$ cat config.mk
export PLATFORM = ihp-sg13g2
export DESIGN_NAME = i2c_slave_rx_flat
export DESIGN_NICKNAME = d
export VERILOG_FILES = /design/src/rtl/i2c_pkg.sv /design/src/rtl/i2c_slave_rx_if.sv /design/src/rtl/i2c_sync_edge.sv /design/src/rtl/i2c_slave_rx.sv /design/src/flat_wrapper.sv
export SDC_FILE = /design/constraint.sdc
export NUM_CORES = 1
export LEC_CHECK = 0
export ABC_CLOCK_PERIOD_IN_PS = 1450
export BUFFER_PORTS_ARGS = -buffer_cell sg13g2_buf_2
export CELL_PAD_IN_SITES_DETAIL_PLACEMENT = 0
export CELL_PAD_IN_SITES_GLOBAL_PLACEMENT = 1
export CORE_UTILIZATION = 46
export CTS_CLUSTER_DIAMETER = 60
export DETAILED_ROUTE_END_ITERATION = 6
export GPL_ROUTABILITY_DRIVEN = 1
export GPL_TIMING_DRIVEN = 0
export PLACE_DENSITY_LB_ADDON = 0.1
export SYNTH_ARGS = -nofsm -noshare
export SYNTH_HDL_FRONTEND = slang
export SYNTH_SLANG_ARGS = --single-unit
$ cat constraint.sdc
create_clock -name pclk -period 1.45 [get_ports pclk]
set_input_delay 0.0725 -clock pclk [delete_from_list [all_inputs] [get_ports pclk]]
set_output_delay 0.0725 -clock pclk [all_outputs]
set_load 0.02 [all_outputs]
$ cat src/rtl/i2c_pkg.sv
// Shared types and bus constants for the I2C slave receive front-end.
package i2c_pkg;

   typedef enum logic [2:0] {
      IDLE     = 3'd0,
      ADDR     = 3'd1,
      ADDR_ACK = 3'd2,
      DATA     = 3'd3,
      DATA_ACK = 3'd4,
      IGNORE   = 3'd5
   } i2c_rx_state_e;

   localparam logic I2C_ACK   = 1'b0;
   localparam logic I2C_NACK  = 1'b1;
   localparam logic I2C_WRITE = 1'b0;
   localparam logic I2C_READ  = 1'b1;

endpackage

$ cat src/rtl/i2c_slave_rx_if.sv
// Pin-side and consumer-side signals of the I2C slave receiver.
interface i2c_slave_rx_if;

   logic       scl_i;
   logic       sda_i;
   logic       sda_oe;
   logic [7:0] data_slave_read;
   logic       data_slave_read_valid;
   logic       start;
   logic       stop;
   logic       addr_match;
   logic       busy;
   logic [7:0] byte_cnt;

   modport slave (
      input  scl_i, sda_i,
      output sda_oe, data_slave_read, data_slave_read_valid,
             start, stop, addr_match, busy, byte_cnt
   );

   modport master (
      output scl_i, sda_i,
      input  sda_oe, data_slave_read, data_slave_read_valid,
             start, stop, addr_match, busy, byte_cnt
   );

endinterface

$ cat src/rtl/i2c_sync_edge.sv
// Multi-flop synchroniser for one bus line plus edge detection against the
// previous synchronised sample. Resets to the idle (high) bus level.
module i2c_sync_edge #(
   parameter int SYNC_STAGES = 2
) (
   input  logic pclk,
   input  logic preset,
   input  logic din,
   output logic level,
   output logic rise,
   output logic fall
);

   logic [SYNC_STAGES-1:0] sync_q, sync_d;
   logic                   prev_q, prev_d;

   // shift the raw pad value through the chain; remember the last synced value
   always_comb begin
      sync_d = {sync_q[SYNC_STAGES-2:0], din};
      prev_d = sync_q[SYNC_STAGES-1];
   end

   // chain and previous-sample registers, loaded with idle-bus 1s on reset
   always_ff @(posedge pclk) begin
      if (preset) begin
         sync_q <= '1;
         prev_q <= 1'b1;
      end else begin
         sync_q <= sync_d;
         prev_q <= prev_d;
      end
   end

   assign level = sync_q[SYNC_STAGES-1];
   assign rise  = level & ~prev_q;
   assign fall  = ~level & prev_q;

endmodule

$ cat src/rtl/i2c_slave_rx.sv
// Write-only I2C slave receiver: START/STOP detection, 7-bit address match,
// byte assembly, ACK drive and per-byte valid pulse towards the consumer.
module i2c_slave_rx
   import i2c_pkg::*;
#(
   parameter logic [6:0] SLAVE_ADDR  = 7'h3C,
   parameter int         SYNC_STAGES = 2
) (
   input  logic           pclk,
   input  logic           preset,
   i2c_slave_rx_if.slave  bus
);

   localparam logic [2:0] ST_IDLE     = IDLE;
   localparam logic [2:0] ST_ADDR     = ADDR;
   localparam logic [2:0] ST_ADDR_ACK = ADDR_ACK;
   localparam logic [2:0] ST_DATA     = DATA;
   localparam logic [2:0] ST_DATA_ACK = DATA_ACK;
   localparam logic [2:0] ST_IGNORE   = IGNORE;

   function automatic logic [7:0] sat_inc8(input logic [7:0] v);
      return (v == 8'hFF) ? v : v + 8'd1;
   endfunction

   logic scl_lvl, scl_rise, scl_fall;
   logic sda_lvl, sda_rise, sda_fall;

   i2c_sync_edge #(.SYNC_STAGES(SYNC_STAGES)) u_scl_sync (
      .pclk  (pclk),
      .preset(preset),
      .din   (bus.scl_i),
      .level (scl_lvl),
      .rise  (scl_rise),
      .fall  (scl_fall)
   );

   i2c_sync_edge #(.SYNC_STAGES(SYNC_STAGES)) u_sda_sync (
      .pclk  (pclk),
      .preset(preset),
      .din   (bus.sda_i),
      .level (sda_lvl),
      .rise  (sda_rise),
      .fall  (sda_fall)
   );

   logic [2:0] state_q,    state_d;
   logic [2:0] bit_cnt_q,  bit_cnt_d;
   logic [7:0] shift_q,    shift_d;
   logic [7:0] data_q,     data_d;
   logic       valid_q,    valid_d;
   logic       start_q,    start_d;
   logic       stop_q,     stop_d;
   logic       match_q,    match_d;
   logic       busy_q,     busy_d;
   logic [7:0] cnt_q,      cnt_d;
   logic       oe_q,       oe_d;

   // SCL must be high in this and the previous sample (no SCL edge), so
   // simultaneous SDA/SCL changes are treated as ordinary data
   logic start_det, stop_det;
   logic [7:0] shift_in;

   assign start_det = sda_fall & scl_lvl & ~scl_rise;
   assign stop_det  = sda_rise & scl_lvl & ~scl_rise;
   assign shift_in  = {shift_q[6:0], sda_lvl};

   // receive FSM: START/STOP override every state, otherwise step on SCL edges
   always_comb begin
      state_d   = state_q;
      bit_cnt_d = bit_cnt_q;
      shift_d   = shift_q;
      data_d    = data_q;
      valid_d   = 1'b0;
      start_d   = 1'b0;
      stop_d    = 1'b0;
      match_d   = match_q;
      busy_d    = busy_q;
      cnt_d     = cnt_q;
      oe_d      = oe_q;

      if (start_det) begin
         state_d   = ST_ADDR;
         bit_cnt_d = 3'd0;
         cnt_d     = 8'd0;
         match_d   = 1'b0;
         oe_d      = 1'b0;
         busy_d    = 1'b1;
         start_d   = 1'b1;
      end else if (stop_det) begin
         state_d = ST_IDLE;
         oe_d    = 1'b0;
         busy_d  = 1'b0;
         match_d = 1'b0;
         stop_d  = 1'b1;
      end else begin
         case (state_q)
            ST_IDLE: ;
            ST_ADDR: begin
               if (scl_rise) begin
                  shift_d   = shift_in;
                  bit_cnt_d = bit_cnt_q + 3'd1;
                  if (bit_cnt_q == 3'd7) begin
                     if (shift_in[7:1] == SLAVE_ADDR && shift_in[0] == I2C_WRITE)
                        state_d = ST_ADDR_ACK;
                     else
                        state_d = ST_IGNORE;
                  end
               end
            end
            ST_DATA: begin
               if (scl_rise) begin
                  shift_d   = shift_in;
                  bit_cnt_d = bit_cnt_q + 3'd1;
                  if (bit_cnt_q == 3'd7) begin
                     data_d  = shift_in;
                     valid_d = 1'b1;
                     cnt_d   = sat_inc8(cnt_q);
                     state_d = ST_DATA_ACK;
                  end
               end
            end
            // first SCL fall pulls SDA for the ACK slot, second one releases it
            ST_ADDR_ACK, ST_DATA_ACK: begin
               if (scl_fall) begin
                  if (!oe_q) begin
                     oe_d    = (I2C_ACK == 1'b0);
                     match_d = 1'b1;
                  end else begin
                     oe_d      = 1'b0;
                     state_d   = ST_DATA;
                     bit_cnt_d = 3'd0;
                  end
               end
            end
            ST_IGNORE: ;
            default: state_d = ST_IDLE;
         endcase
      end
   end

   // state and output registers, all cleared on reset
   always_ff @(posedge pclk) begin
      if (preset) begin
         state_q   <= ST_IDLE;
         bit_cnt_q <= 3'd0;
         shift_q   <= 8'd0;
         data_q    <= 8'd0;
         valid_q   <= 1'b0;
         start_q   <= 1'b0;
         stop_q    <= 1'b0;
         match_q   <= 1'b0;
         busy_q    <= 1'b0;
         cnt_q     <= 8'd0;
         oe_q      <= 1'b0;
      end else begin
         state_q   <= state_d;
         bit_cnt_q <= bit_cnt_d;
         shift_q   <= shift_d;
         data_q    <= data_d;
         valid_q   <= valid_d;
         start_q   <= start_d;
         stop_q    <= stop_d;
         match_q   <= match_d;
         busy_q    <= busy_d;
         cnt_q     <= cnt_d;
         oe_q      <= oe_d;
      end
   end

   assign bus.sda_oe                = oe_q;
   assign bus.data_slave_read       = data_q;
   assign bus.data_slave_read_valid = valid_q;
   assign bus.start                 = start_q;
   assign bus.stop                  = stop_q;
   assign bus.addr_match            = match_q;
   assign bus.busy                  = busy_q;
   assign bus.byte_cnt              = cnt_q;

endmodule

$ cat src/flat_wrapper.sv
// flat-port wrapper written by rule: the top's interface ports become plain ports
module i2c_slave_rx_flat import i2c_pkg::*;
#(
   parameter logic [6:0] SLAVE_ADDR  = 7'h3C,
   parameter int         SYNC_STAGES = 2
)
  (pclk, preset, bus_scl_i, bus_sda_i, bus_sda_oe, bus_data_slave_read, bus_data_slave_read_valid, bus_start, bus_stop, bus_addr_match, bus_busy, bus_byte_cnt);
  i2c_slave_rx_if bus_i ();
  input  logic pclk;
  input  logic preset;
  input wire logic [$bits(bus_i.scl_i)-1:0] bus_scl_i;
  input wire logic [$bits(bus_i.sda_i)-1:0] bus_sda_i;
  output wire logic [$bits(bus_i.sda_oe)-1:0] bus_sda_oe;
  output wire logic [$bits(bus_i.data_slave_read)-1:0] bus_data_slave_read;
  output wire logic [$bits(bus_i.data_slave_read_valid)-1:0] bus_data_slave_read_valid;
  output wire logic [$bits(bus_i.start)-1:0] bus_start;
  output wire logic [$bits(bus_i.stop)-1:0] bus_stop;
  output wire logic [$bits(bus_i.addr_match)-1:0] bus_addr_match;
  output wire logic [$bits(bus_i.busy)-1:0] bus_busy;
  output wire logic [$bits(bus_i.byte_cnt)-1:0] bus_byte_cnt;
  assign bus_i.scl_i = bus_scl_i;
  assign bus_i.sda_i = bus_sda_i;
  assign bus_sda_oe = bus_i.sda_oe;
  assign bus_data_slave_read = bus_i.data_slave_read;
  assign bus_data_slave_read_valid = bus_i.data_slave_read_valid;
  assign bus_start = bus_i.start;
  assign bus_stop = bus_i.stop;
  assign bus_addr_match = bus_i.addr_match;
  assign bus_busy = bus_i.busy;
  assign bus_byte_cnt = bus_i.byte_cnt;
  i2c_slave_rx #(.SLAVE_ADDR(SLAVE_ADDR), .SYNC_STAGES(SYNC_STAGES)) u_core (.pclk(pclk), .preset(preset), .bus(bus_i));
endmodule
==> flow_metrics.tcl <==
set metrics [dict create \
    run_status "complete, no violations" \
    cts-root-buf "buf_4" \
    remaining_drc_errors 0 \
    antenna_found_initial 0 \
    cp_cell_sequence "nor2b_2, nand3_1, buf_2, buf_4, buf_1, o21ai_1, a21oi_1" \
    final_cell_area_um2 4330 \
    ant_nets 0 \
    fp.dieW_um 123 \
    grt_max_degree 9 \
    drtIter0Drc 77 \
    taps 0 \
    p_per_area_nw_per_um2 481 \
    end_kind "register" \
    totalPowerFinal_uw 2080 \
    vias 1545 \
    hp-class "in2reg" \
    cp.required_ns 1.56 \
    ys_ff_latch 41 \
    synthTopCellsByArea "dfrbpq_1 56%, nand2_1 7.7%, a21oi_1 5.8%" \
    worstPathMaxFanout 8 \
    arrival_ns 1.39 \
    grt_pass1_vias 1572 \
    cts_sinks 41 \
    core_um2 7300 \
    boundaryPins 26 \
    cts_tree "built" \
    clkPwrFrac 0.241 \
    via_per_inst 5.22 \
    p_sw_uw 302 \
    ys_warn_count 1 \
    p_leak_uw 0.196 \
    p_comb_frac 0.027 \
    grt_usage 0.0545 \
    dp_hpwl_um 4350 \
    antenna_cells 0 \
    switching_share 0.145 \
    clk_latency_ns 0.23 \
    synth.top_cell.area_share 0.561 \
    grt-ovfl-total 0 \
    syn_inst 208 \
    clk_pin_slew_ns 0.05 \
    cts_buffer_depth 2 \
    cts_buffers 9 \
    wl_per_cell_um 19.6 \
    slew_headroom 0.890 \
    p_int_uw 1780 \
    worst_pin_slew_ns 0.276 \
    drv_fanout 0 \
    critical_path_class "reg2reg" \
    max_freq_mhz 779 \
    ir_drop_uv 5190 \
    synth_top_cell_by_area "dfrbpq_1" \
    synth_area_um2 3580 \
    whs_ns 0.0896 \
    dieHeight_um 123 \
    routed_wl_um 5790 \
    start_util 0.490 \
    drv_slew 0 \
    ys_seq_area_frac 0.561 \
    max_stage_delay_ns 0.25 \
    gp_congestion 0.454 \
    fin_crit_sh 0.885 \
    htree_levels 3 \
    synth.avg_cell_area_um2 17.2 \
    rsz0062_at_grt "no" \
    dr.pass1.iters 4 \
    seqPwrFrac 0.732 \
    synth.most_common_cell "dfrbpq_1" \
    setup_viol 0 \
    ctsResizeCount 0 \
    crit_path_start_kind "register" \
    critPathSlowestCell "dfrbpq_1" \
    max-cap-violations 0 \
    synth-main-ff-cell "dfrbpq_1" \
    finalSetupTns_ns 0 \
    area_growth_pct 21.0 \
    synth_cell_types 32 \
    min_period_ns 1.28 \
    final-hold-violation-count 0 \
    synth_common_cells "41 x dfrbpq_1, 38 x nand2_1, 23 x a21oi_1" \
    nNetsFinal 295 \
    worst_clock_skew_ns 0.00582 \
    postPlaceCellArea_um2 4130 \
    io_buffers 24 \
    grt_pass1_wl_um 9330 \
    drive_gt1_frac 0.135 \
    dieArea_um2 15200 \
    fp-row-count 22 \
]
-- kinds of logic (layout without fill, tap and decap cells) --
kind of cell,Yosys count,count (layout),synth area share
compound gates,38,38,0.104
xor+xnor,5,5,0.0203
buf+inv,17,65,0.0370
flops,41,41,0.561
mux,4,4,0.0203
other cells,1,41,0.00203
simple gates,102,102,0.255
-- routing by layer --
layer	routed length [µm]	share of wire	GRT usage
Metal3	2410	0.42	0.0803
Metal4	127	0.022	0
Metal2	3260	0.56	0.146
Metal5	0	0	0
-- power groups by stage --
stage	clock (µW)	combinational, µW	sequential (µW)
4_1_cts	528	54.6	1520
2_1_floorplan	0	36.4	1540
5_1_grt	565	65.4	1520
3_5_place_dp	0	52.9	1540
6_report	502	56.7	1520
3_3_place_gp	0	49.6	1540
-- stage by stage --
stage | setup slack, ns | instances | utilization
after floorplan | 0.395 | 248 | -
after global placement | 0.321 | 272 | 0.560
after detailed placement | 0.183 | 278 | 0.566
after CTS | 0.166 | 295 | 0.591
after global routing | 0.0305 | 296 | 0.593
final | 0.166 | 296 | 0.593
-- flip-flops by register name, indices dropped and copies added (netlist names) --
name	count
u_core.bus.start	1
u_core.bus.stop	1
u_core.u_sda_sync.prev_q	1
u_core.u_scl_sync.prev_q	1
u_core.bus.sda_oe	1
u_core.u_scl_sync.sync_q	2
u_core.bus.data_slave_read	8
u_core.bus.byte_cnt	8
u_core.bus.data_slave_read_valid	1
u_core.u_sda_sync.sync_q	2
u_core.bus.addr_match	1
u_core.bus.busy	1
u_core.bit_cnt_q	3
u_core.shift_q	7
u_core.state_q	3
-- timing repair --
action | CTS | global route
endpoints found under the hold margin | 1 | 1
hold buffers | 1 | 1
setup buffers | 0 | 0
-- critical path: cells and delay by family, from the launching register on --
kind / cells / cell delay [ns]
buf+inv: 3 / 0.36
simple gates: 2 / 0.34
compound gates: 2 / 0.21
flops: 1 / 0.25
-- path summary, 6_finish.rpt --
check	start	end	slack (ns)	depth (start not counted)
worst max-delay path	u_core.state_q[0]	u_core.bus.byte_cnt[0]	0.17	7
worst min-delay path	preset	u_core.state_q[0]	0.09	4
worst max register to register	u_core.state_q[0]	u_core.bus.byte_cnt[0]	0.17	7
worst min register to register	u_core.bus.addr_match	u_core.bus.addr_match	0.29	2
-- cell type report --
| type | count | area [µm²] |
|---|---|---|
| fillers | 419 | 2970 |
| flip-flops and latches | 41 | 2010 |
| multi-input cells | 149 | 1430 |
| tie cells | 41 | 298 |
| repair buffers | 32 | 294 |
| clock buffers | 9 | 131 |
| plain buffers | 8 | 83.5 |
| inverters | 9 | 49.0 |
| clock inverters | 7 | 38.1 |
-- cells in the final DEF (no fill, tap or decap), drive strengths merged, types with 3 or more instances in the layout --
cell | Yosys | routed
nand2 | 38 | 38
nor2 | 15 | 15
or2 | 6 | 6
nand3 | 5 | 5
nor3 | 5 | 5
and3 | 4 | 4
a21o | 4 | 4
mux2 | 4 | 4
a21oi | 23 | 23
nor2b | 5 | 5
dfrbpq | 41 | 41
xor2 | 3 | 3
inv | 9 | 16
nand4 | 6 | 6
o21ai | 7 | 7
and2 | 8 | 8
tiehi | 1 | 41
buf | 8 | 47
Power figures use the tool's default switching activity.
